[src/rtl/fb_write_arbiter.sv]
// Round-robin arbiter that shares the framebuffer write port among N_REQ draw clients, with bursts of up to BURST_LEN beats.
// Latency: ack at edge N, registered RAM write at edge N+1; one idle arbitration cycle between bursts. Define FB_ARB_VBLANK_GATE_EN to confine writes to vblnk.
// Backpressure: a requester holds req/addr/data until it sees ack; no ack in IDLE or while the gate is closed.
module fb_write_arbiter #(
    parameter int N_REQ     = 4,
    parameter int ADDR_W    = 19,
    parameter int DATA_W    = 12,
    parameter int BURST_LEN = 16,
    localparam int OW       = (N_REQ > 1) ? $clog2(N_REQ) : 1
) (
    input  logic                     clk,
    input  logic                     rst,
    input  logic                     vblnk,
    input  logic [N_REQ-1:0]         req,
    input  logic [N_REQ*ADDR_W-1:0]  req_addr,
    input  logic [N_REQ*DATA_W-1:0]  req_data,
    output logic [N_REQ-1:0]         ack,
    output logic                     mem_we,
    output logic [ADDR_W-1:0]        mem_addr,
    output logic [DATA_W-1:0]        mem_wdata,
    output logic [OW-1:0]            owner,
    output logic                     busy
);

    localparam int CW = $clog2(BURST_LEN + 1);

    typedef enum logic {IDLE, BURST} state_t;

    state_t            state, state_nxt;
    logic [OW-1:0]     ptr;
    logic [OW-1:0]     pick_idx;
    logic [OW-1:0]     cand;
    logic              pick_vld;
    logic              gate;
    logic              accept;
    logic              burst_end;
    logic [CW-1:0]     beat_cnt;
    logic [ADDR_W-1:0] own_addr;
    logic [DATA_W-1:0] own_data;

`ifdef FB_ARB_VBLANK_GATE_EN
    assign gate = vblnk;
`else
    logic unused_vblnk;
    assign unused_vblnk = vblnk;
    assign gate = 1'b1;
`endif

    // Walk downwards so the candidate closest after ptr is written last and wins.
    always_comb begin
        pick_vld = 1'b0;
        pick_idx = '0;
        cand     = '0;
        for (int k = N_REQ; k >= 1; k--) begin
            cand = OW'((int'(ptr) + k) % N_REQ);
            if (req[cand]) begin
                pick_vld = 1'b1;
                pick_idx = cand;
            end
        end
    end

    always_comb begin
        own_addr = '0;
        own_data = '0;
        for (int i = 0; i < N_REQ; i++) begin
            if (owner == OW'(i)) begin
                own_addr = req_addr[i*ADDR_W +: ADDR_W];
                own_data = req_data[i*DATA_W +: DATA_W];
            end
        end
    end

    always_comb begin
        state_nxt = state;
        ack       = '0;
        accept    = 1'b0;
        burst_end = 1'b0;
        case (state)
            IDLE: begin
                if (gate && pick_vld)
                    state_nxt = BURST;
            end
            BURST: begin
                accept     = req[owner] && gate;
                ack[owner] = accept;
                burst_end  = !req[owner] || !gate ||
                             (accept && beat_cnt == CW'(BURST_LEN - 1));
                if (burst_end)
                    state_nxt = IDLE;
            end
            default: state_nxt = IDLE;
        endcase
    end

    always_ff @(posedge clk) begin
        if (rst)
            state <= IDLE;
        else
            state <= state_nxt;
    end

    always_ff @(posedge clk) begin
        if (rst) begin
            owner     <= '0;
            ptr       <= OW'(N_REQ - 1);
            beat_cnt  <= '0;
            mem_we    <= 1'b0;
            mem_addr  <= '0;
            mem_wdata <= '0;
        end else begin
            mem_we <= accept;
            if (state == IDLE && state_nxt == BURST) begin
                owner    <= pick_idx;
                beat_cnt <= '0;
            end
            if (accept) begin
                mem_addr  <= own_addr;
                mem_wdata <= own_data;
                beat_cnt  <= beat_cnt + CW'(1);
            end
            if (state == BURST && burst_end)
                ptr <= owner;
        end
    end

    assign busy = (state == BURST);

endmodule

[config.mk]
export PLATFORM = asap7
export DESIGN_NAME = fb_write_arbiter
export DESIGN_NICKNAME = d
export VERILOG_FILES = /design/src/rtl/fb_write_arbiter.sv
export SDC_FILE = /design/constraint.sdc
export NUM_CORES = 1
export LEC_CHECK = 0
export BUFFER_PORTS_ARGS = -buffer_cell BUFx2_ASAP7_75t_R
export CAP_MARGIN = 20
export CELL_PAD_IN_SITES_DETAIL_PLACEMENT = 1
export CELL_PAD_IN_SITES_GLOBAL_PLACEMENT = 2
export CORE_UTILIZATION = 29
export CORNER = TC
export DETAILED_ROUTE_END_ITERATION = 16
export PLACE_DENSITY = 0.95
export SYNTH_ARGS = -nofsm -noshare
export SYNTH_HDL_FRONTEND = slang
export SYNTH_SLANG_ARGS = --single-unit
export TNS_END_PERCENT = 5
[constraint.sdc]
# times in ps, capacitances in fF
create_clock -name clk -period 720 [get_ports clk]
set_input_delay 36 -clock clk [delete_from_list [all_inputs] [get_ports clk]]
set_output_delay 36 -clock clk [all_outputs]
set_load 0.5 [all_outputs]
# Yosys cells after proc, flatten, opt, wreduce, memory -nomap -nowiden
# Index checks and enable logic that the tools add are counted.
[word_totals]
wordCells = 68
input_bits = 131
reg_bits = 42
[classes]
n_mux = 36
reduce_logical = 8
order_cmp = 6
bitwise = 2
addsub = 5
n_eq_ne = 4
[ops]
columns = ["op", "count"]
rows = [
  ["$mux 19", 4],
  ["$mux 12", 4],
  ["$lt 2x3->1 const B", 5],
  ["$mux 1", 14],
  ["$bmux 1 s2", 5],
  ["$mux 5", 2],
  ["$mux 2", 4],
  ["$add 5x1->5 const B", 1],
  ["$eq 5x4->1 const B", 1],
  ["$add 2x1->2 const B", 2],
  ["$add 2x2->2 const B", 2],
  ["$and 4x4->4", 1],
  ["$eq 2x2->1 const B", 2],
  ["$logic_and 1x1->1", 4],
  ["$mux 4", 1],
  ["$demux 1 s2", 1],
  ["$eq 2x1->1 const B", 1],
  ["$ge 2x1->1 const B", 1],
  ["$logic_not 2->1", 1],
  ["$pmux 1 s2", 1],
  ["$reduce_bool 2->1", 1],
  ["$logic_not 1->1", 1],
  ["$logic_or 1x1->1", 1],
  ["$not 1->1", 1],
]

# Longest topological paths before layout
# Gate-level depths: netlist (run 1).
[depth]
ltp_word = 12
depth_mapped = 7
ltp_nobuf = 5

# Worst setup path before layout (run 1)
# No wires, ideal clock.
[synth_timing]
kind = "register to output"
from = "reg owner[0]"
to = "out ack[0]"
setup_slack_ps = 450.7
stages_incl_launch_ff = 6
arrival_ps = 233.3
n_path_buf = 1
required_ps = 684.0
cell_sequence = "DFFHQNx1 -> INVx2 -> OA211x2 -> NOR3x2 -> BUFx2 -> AND3x1"
[synth_via]
elab_chain_cells = 6
elab_cells_between_ends = 9
classes_between = "2 x order compare; 5 x mux; 1 x bitwise; 1 x reduce/logical"
[synth_lines]
columns = ["element", "line_no", "text"]
rows = [
  ["from (decl)", "21", "output logic [OW-1:0] owner,"],
  ["from (signal assigned)", "114", "owner <= pick_idx;"],
  ["$lt 2x3->1 (not written as such) / $ge 2x1->1 (equally long branches)", "86", "ack[owner] = accept;"],
  ["$logic_and 1x1->1 (not written as such)", "86", ""],
  ["$mux 1 (not written as such)", "86", ""],
  ["$demux 1 s2", "86", ""],
  ["$and 4x4->4 (no line) (*)", "n/a", ""],
  ["$mux 4 (*)", "79", "case (state)"],
  ["to (decl)", "17", "output logic [N_REQ-1:0] ack,"],
]
# Mark *: on every way between the ends. The rest lies on a longest branch, timed or not. The select of a mux whose other input is x is not followed.

# Worst setup path in the final report (run 1)
[layout_timing]
from = "reg owner[1]"
to = "reg mem_addr[9]"
[layout_via]
elab_chain_cells = 5
elab_cells_between_ends = 11
classes_between = "3 x eq/ne; 7 x mux; 1 x reduce/logical"
[layout_lines]
columns = ["element", "line_no", "text"]
rows = [
  ["$logic_not 2->1", "67", "if (owner == OW'(i)) begin"],
  ["$mux 19 (4 in a row)", "67", ""],
  ["to (signal assigned)", "118", "mem_addr <= own_addr;"],
  ["to (decl)", "19", "output logic [ADDR_W-1:0] mem_addr,"],
]
# Several ways; a longest one is shown, not always the timed one. The select of a mux whose other input is x is not followed.
# A chain may end at the register's enable or synchronous reset.

==> results_dict.tcl, run 1 <==
set metrics [dict create \
    cts_tree "built" \
    wirelength_um 1270 \
    rsz0062_at_grt "no" \
    ys_seq_area_share_pct 26.8 \
    gr-usage-all-layers_pct 7.27 \
    startpoint_type "flip-flop" \
    worst_ep_required_time_ps 772 \
    synth_nets 560 \
    slowest_delay_ps 142 \
    area_delta_synth_final_pct 29.6 \
    cpMostUsedCell "OA211x2" \
    finalNetCount 707 \
    yosys-top-cells-area "DFFHQNx1, OA211x2, NAND2x1" \
    rr_worst_depth 5 \
    syn_avg_cell_area_um2 0.107 \
    synthCells 429 \
    clkTransAtPathRegs_ps 24 \
    finalWorstSetupSlack_ps 234 \
    power.total_uw 218 \
    arrival_ps 538 \
    fp-row-count 46 \
    insertion_delay_ps 57 \
    hpwlAfterDp_um 981 \
    max_freq_mhz 2060 \
    clock_sinks 42 \
    drive_gt1_share_pct 50.7 \
    fillers 1099 \
    portBuffers 168 \
    multi_input_area_um2 26.1 \
    max-cap-violations 0 \
    core_um2 156 \
    grt.overflow.total 0 \
    path_cells "OA211x2, NOR3x2, BUFx3, OAI21x1, OA211x2" \
    ys_ff_latch 42 \
    drv_slew 0 \
    cts_setup_buffers 0 \
    design_area_um2 59.3 \
    yosysMostFrequentCell "INVx1" \
    worst_clock_skew_ps 3.18 \
    crit_family "flip-flops" \
    dp_slack_ps 245 \
    cts_buffer_depth 2 \
    hold_end "owner[1]" \
    num_io_pins 170 \
    whs_path_depth 3 \
    yosys_warnings 1 \
    cts-buffers-inserted 5 \
    crit_type "flip-flop to flip-flop" \
    synth_ff_type "DFFHQNx1" \
    grt_pass1_wl_um 2010 \
    slew_headroom_pct 19.5 \
    worstReg2RegEnd "mem_addr[9]" \
    root_buffer "BUFx4" \
    critPathSlowestCell "DFFHQNx3" \
    fin_util_pct 38.1 \
    wl_per_cell_um 1.91 \
    cp_max_fo 59 \
    setup_violations 0 \
    synth_cell_type_count 25 \
    synth_commonest_cells "INVx1, OA211x2, NAND2x1" \
    hp-class "input port to flip-flop" \
    tns_ps 0 \
    vias 4280 \
    worstMarginPinSlew_ps 258 \
    dr.pass1.iters 3 \
    cellPowerDensity_nw_per_um2 3680 \
    startpoint "owner[1]" \
    initial_core_util_pct 29.4 \
    holdBufCountCts 1 \
    fin_crit_sh_pct 67.4 \
    power.ir.vdd_worst_mv 0.843 \
    min_period_ps 486 \
    synth_top_area_share_pct 26.8 \
    grt_max_degree 76 \
    antennaDiodeCount 0 \
    end_kind "flip-flop" \
    die_y_um 14.6 \
    ctsResizeCount 0 \
    place_congestion 0.560 \
    drc 0 \
    first_global_vias 4298 \
    p_leak_nw 48.9 \
    hold_viol_final 0 \
    r2r-start "owner[1]" \
    syn_area_um2 45.8 \
    die_x_um 14.6 \
    async_reset_ff_share_pct 0 \
    ant_nets 0 \
    hold_path.startpoint "rst" \
    rrSetupSlack_ps 234 \
    critPathBufInv 1 \
    synth_top_area_cell "DFFHQNx1" \
    status "finished clean" \
    drtIter0Drc 162 \
    area.sequential_um2 12.3 \
    viasPerCell 6.41 \
    cts_max_level 2 \
    dpl_cell_area_um2 58.3 \
    dieArea_um2 212 \
]
## stage by stage
| step | std cells | hold slack [ps] |
|---|---|---|
| 6_report | 668 | 15.3 |
| 5_1_grt | 668 | 15.0 |
| 4_1_cts | 668 | 14.2 |
| 3_5_place_dp | 660 | 63.9 |
| 3_3_place_gp | 660 | 62.9 |
| 2_1_floorplan | 429 | 58.7 |
## power by group
part / total, mW / switching, mW / internal, mW / leakage (nW)
clock network: 0.0466 / 0.0224 / 0.0242 / 1.21
registers: 0.0864 / 0.00561 / 0.0808 / 9.51
logic: 0.0851 / 0.0394 / 0.0456 / 38.2
total: 0.218 / 0.0674 / 0.151 / 48.9
## placed cells by master (no fill, tap or decap), types with 4 or more instances in the layout
cell      Yosys  routed
OAI21x1      32      32
OA211x2      97      97
BUFx4         0       5
BUFx2        24     169
AND2x2        5       5
NAND2x1      72      72
AO21x1        5       5
AND3x1        6       6
OR3x1         9       9
DFFHQNx1     42      41
OA21x2        4       4
INVx1       107     107
## kinds of logic after synthesis
| kind of cell | synth area share [%] |
|---|---|
| buffers and inverters | 16.2 |
| AND/OR/NAND/NOR | 19.9 |
| AO/OA/AOI/OAI | 37.2 |
| flip-flops | 26.8 |
## worst max-delay path by stage
stage / end / slack (ps) / depth (start not counted)
global route: mem_wdata[11] / 214 / 5
global placement: mem_addr[7] / 254 / 5
finish: mem_addr[9] / 234 / 5
floorplan: ack[0] / 451 / 5
CTS: ack[3] / 237 / 4
detailed placement: mem_addr[7] / 245 / 5
## worst register-to-register path, stage by stage, from the launching register on
cell      delay, ps
DFFHQNx3        142
OA211x2          69
NOR3x2          101
BUFx3           108
OAI21x1          23
OA211x2          38
## area by class of cell
cell class	count	share of cell area (%)
multi-input combinational	247	44.0
timing repair buffer	172	21.2
clock buffer	7	1.55
inverter	108	7.99
sequential	42	20.7
tap	92	4.52
## flip-flops by register name (all words and copies together) (netlist names)
register and flops:
beat_cnt 5, busy 1, mem_addr 19, mem_wdata 12, mem_we 1, owner 2, ptr 2
## layer usage
layer / GRT usage, % / wire [µm] / up-vias
M1: - / - / 1714
M2: 15.0 / 475 / 2187
M3: 14.7 / 593 / 271
M4: 2.76 / 117 / 106
M5: 3.01 / 87 / 2
M6: 0 / 0 / 0
M7: 0 / 0 / -
Note: power is estimated with default switching activity, not from simulation.
==> run 2: changes to the inputs <==
CORE_UTILIZATION = 24   (was 29)
PLACE_DENSITY = 0.88   (was 0.95)
clock period = 410 ps   (was 720 ps; I/O delays follow)
==> run 2 against run 1 <==
- cell count rose by 1.9%
- design area rose by 1.4%
- core utilization fell by 5.8 points
- critical endpoint is now ack[0]
==> results_dict.tcl, run 2 (synthesis gave the netlist of run 1 again) <==
set metrics [dict create \
    status "finished clean" \
    grt_max_degree 79 \
    max_freq_mhz 2910 \
    hold_viol_final 0 \
    max-cap-violations 0 \
    worst_ep_required_time_ps 390 \
    rrSetupSlack_ps 72 \
    drive_gt1_share_pct 51.1 \
    viasPerCell 6.32 \
    arrival_ps 323 \
    mostFrequentLayoutCell "BUFx2" \
    ant_nets 0 \
    rr_worst_depth 6 \
    fillers 1188 \
    rsz0062_at_grt "no" \
    power.ir.vdd_worst_mv 1.68 \
    p_leak_nw 49.9 \
    startpoint_type "flip-flop" \
    r2r-start "owner[0]" \
    grt_pass1_wl_um 2080 \
    vias 4305 \
    dpl_cell_area_um2 59.0 \
    cts_buffer_depth 2 \
    min_period_ps 344 \
    drtIter0Drc 73 \
    portBuffers 168 \
    fin_crit_sh_pct 83.8 \
    wl_per_cell_um 1.96 \
    grt.overflow.total 0 \
    core_um2 186 \
    ctsResizeCount 0 \
    cts_max_level 2 \
    dieArea_um2 250 \
    crit_type "flip-flop to output pin" \
    die_y_um 15.8 \
    setup_violations 0 \
    slowest_delay_ps 87 \
    die_x_um 15.8 \
    critPathSlowestCell "DFFHQNx1" \
    worst_clock_skew_ps 4.44 \
    first_global_vias 4319 \
    cp_max_fo 21 \
    largest_reg_flops 19 \
    cellPowerDensity_nw_per_um2 6450 \
    drc 0 \
    initial_core_util_pct 24.6 \
    gr-usage-all-layers_pct 6.49 \
    design_area_um2 60.1 \
    cts-buffers-inserted 5 \
    startpoint "owner[0]" \
    path_cells "INVx2, OA211x2, NOR3x2, AND3x1, BUFx2" \
    cts_tree "built" \
    tns_ps 0 \
    worstMarginPinSlew_ps 221 \
    clock_sinks 42 \
    area_delta_synth_final_pct 31.4 \
    clkTransAtPathRegs_ps 27 \
    hp-class "input port to flip-flop" \
    fp-row-count 50 \
    root_buffer "BUFx4" \
    antennaDiodeCount 0 \
    drv_slew 0 \
    end_kind "output pin" \
    dr.pass1.iters 4 \
    insertion_delay_ps 59 \
    wirelength_um 1330 \
    num_io_pins 170 \
    top_regs "mem_addr: 19 flops, mem_wdata: 12 flops, beat_cnt: 5 flops" \
    hpwlAfterDp_um 1050 \
    place_congestion 0.548 \
    slew_headroom_pct 30.9 \
    whs_path_depth 3 \
    final_cell_mix "BUFx2, INVx1, OA211x2, NAND2x1, DFFHQNx1" \
    hold_path.startpoint "rst" \
    finalNetCount 711 \
    max_flop_register "mem_addr" \
]
## run 2: cell count changes in the layout (fill, tap and decap cells not counted)
cell / delta
BUFx6f: +3
BUFx2: +1
INVx3: +1
## run 2: power by group
group | internal [mW] | total, mW | switching [mW]
clock | 0.0435 | 0.0855 | 0.0420
sequential | 0.142 | 0.149 | 0.00678
combinational | 0.0800 | 0.154 | 0.0737
## run 2: worst max-delay path: cells and delay by family (launching register included)
family | cells | cell delay (ps)
buf+inv | 2 | 34
simple gates | 2 | 89
flops | 1 | 87
compound gates | 1 | 49
## run 2: per-layer routing
layer | share of wire, % | track usage [%] | wire, µm | up-vias
M3 | 45 | 12.7 | 601 | 255
M7 | 0 | 0 | 0 | -
M5 | 6.5 | 2.56 | 86 | 0
M6 | 0 | 0 | 0 | 0
M4 | 10 | 2.53 | 135 | 97
M2 | 38 | 13.8 | 508 | 2230
M1 | - | - | - | 1723
## run 2: timing repair
action,4_1_cts,5_1_grt
hold buffers,2,0
setup endpoints to repair,0,0
setup buffers,0,0
endpoints found under the hold margin,5,0
## run 2: cell type report
cell class                      instances  area, µm²  area share (%)
Clock inverter                          1     0.0729           0.121
Sequential cell                        42       12.3            20.4
Clock buffer                            7      0.919            1.53
Timing Repair Buffer                  176       13.1            21.8
Tap cell                              100       2.92            4.85
Inverter                              108       4.74            7.88
Multi-Input combinational cell        247       26.1            43.4
## run 2: worst paths after layout
path / endpoint
max reg2reg: beat_cnt[3]
min reg2reg: beat_cnt[3]
max: ack[0]
min: ptr[1]
## run 2: metrics by stage
step / instances / total power [mW] / setup slack [ps] / hold slack (ps) / utilization, %
after floorplan: 429 / 0.263 / 147 / 43.2 / -
after global placement: 671 / 0.307 / 76.7 / 48.8 / 31.7
after detailed placement: 671 / 0.309 / 71.9 / 49.2 / 31.7
after CTS: 681 / 0.392 / 61.8 / 5.05 / 32.3
after global routing: 681 / 0.404 / 53.9 / 4.29 / 32.3
final: 681 / 0.388 / 66.5 / 5.94 / 32.3
==> run 3: changes to the inputs <==
clock period = 310 ps   (was 410 ps; I/O delays follow)
==> run 3 against run 2 <==
- register-to-register slack worse by 54 ps
- sequential power up 31%
- critical path depth unchanged
- non-clock buffer count up 10
- combinational power up 37%
- clock-buffer cell count down 1
- worst hold slack better by 0.92 ps
- flip-flop and latch count unchanged
- clock power up 11%
- critical path type unchanged
- largest cell class unchanged
- largest power group unchanged
==> results_dict.tcl, run 3 (synthesis gave the netlist of run 1 again) <==
set metrics [dict create \
    status "finished clean" \
    vias 4265 \
    root_buffer "BUFx4" \
    grt.overflow.total 0 \
    startpoint_type "flip-flop" \
    hold_viol_final 0 \
    rsz0062_at_grt "no" \
    finalNetCount 721 \
    worst_ep_required_time_ps 295 \
    wirelength_um 1360 \
    portBuffers 168 \
    worst_clock_skew_ps 3.99 \
    grt_max_degree 79 \
    area.sequential_um2 12.3 \
    dieArea_um2 250 \
    initial_core_util_pct 24.6 \
    cts_buffer_depth 2 \
    clock_sinks 42 \
    setup_violations 0 \
    fin_crit_sh_pct 95.6 \
    largest_reg_flops 19 \
    end_kind "output pin" \
    cts_tree "built" \
    core_um2 186 \
    timing.hold.ws_ps 6.86 \
    max-cap-violations 0 \
    num_io_pins 170 \
    ant_nets 0 \
    tns_ps 0 \
    drc 0 \
    drive_gt1_share_pct 52.1 \
    cp_max_fo 51 \
    wl_per_cell_um 1.96 \
    rrSetupSlack_ps 18 \
    dr.pass1.iters 4 \
    max_freq_mhz 3380 \
    place_congestion 0.544 \
    crit_type "flip-flop to output pin" \
    cellPowerDensity_nw_per_um2 8220 \
    insertion_delay_ps 59 \
    min_period_ps 296 \
    fillers 1184 \
    die_y_um 15.8 \
    drv_slew 0 \
    clkTransAtPathRegs_ps 25 \
    slew_headroom_pct 61.7 \
    dr_wl_m3_um 611 \
    first_global_vias 4471 \
    final_cell_mix "BUFx2, INVx1, OA211x2, NAND2x1, DFFHQNx1" \
    power.ir.vdd_worst_mv 1.65 \
    max_flop_register "mem_addr" \
    die_x_um 15.8 \
    worstMarginPinSlew_ps 122 \
    power.total_uw 501 \
    hpwlAfterDp_um 1040 \
    antennaDiodeCount 0 \
    multi_input_area_um2 26.1 \
    grt_pass1_wl_um 2110 \
    drtIter0Drc 70 \
    wl_m4_um 132 \
    hp-class "input port to flip-flop" \
    gr-usage-all-layers_pct 6.61 \
    mostFrequentLayoutCell "BUFx2" \
    p_leak_nw 51.2 \
    cts_max_level 2 \
    cts-buffers-inserted 5 \
    m2_length_um 519 \
    area_delta_synth_final_pct 33.2 \
    fp-row-count 50 \
    viasPerCell 6.17 \
    top_regs "mem_addr: 19 flops, mem_wdata: 12 flops, beat_cnt: 5 flops" \
    arrival_ps 281 \
]
[run 3: changes by cell type in the layout (fill, tap and decap cells not counted)]
cell | before | now
BUFx3 | 3 | 11
INVx3 | 1 | 3
BUFx10 | 2 | 1
BUFx2 | 170 | 171
BUFx4f | 0 | 1
BUFx6f | 3 | 2
BUFx8 | 0 | 1
INVx1 | 107 | 106
[run 3: worst paths after layout]
path                                  start           end  depth (start not counted)
worst max-delay path               owner[1]        ack[3]                          5
worst min register to register  beat_cnt[3]   beat_cnt[3]                          1
worst max register to register     owner[0]  mem_wdata[5]                          7
worst min-delay path                 req[0]      owner[1]                          4
[run 3: worst max-delay path, cell delays in order, from the launching register on]
cell and delay, ps:
DFFHQNx3 80, BUFx3 29, BUFx6f 27, INVx3 20, AND3x1 27, BUFx2 18
[run 3: routing by layer]
metal	global-route usage, %	share of wire, %	vias to the layer above
M1	-	-	1743
M2	13.9	38	2205
M3	12.9	45	223
M4	2.58	9.7	94
M5	2.92	6.9	0
M6	0	0	0
M7	0	0	-
[run 3: through the flow]
stage                     cell area, µm²  worst slack, ps  util [%]  cells
after floorplan                     45.8             47.1         -    429
after global placement              59.4             28.8      31.9    674
after detailed placement            59.4             26.4      31.9    674
after CTS                           61.1            0.799      32.8    690
after global routing                60.9             1.50      32.8    691
final                               60.9             13.7      32.8    691
[run 3: final cells by class]
type                    instances  share of cell area (%)
inverters                     108                    7.82
clock inverters                 2                   0.239
clock buffers                   6                    1.03
well taps                     100                    4.78
flip-flops and latches         42                    20.1
multi-input cells             247                    42.8
repair buffers                186                    23.1
[run 3: report_power, final]
group	total, mW	internal [mW]	switching [mW]
combinational	0.211	0.111	0.100
clock	0.0948	0.0378	0.0570
sequential	0.195	0.188	0.00772
total	0.501	0.336	0.165
[run 3: what timing repair did]
item                                   CTS  global route
hold buffers                             3             0
pin swaps                                0             2
setup buffers                            4             2
cloned                                   1             0
endpoints found under the hold margin    5             0
setup endpoints to repair                4             4
gates resized for setup                  3             2
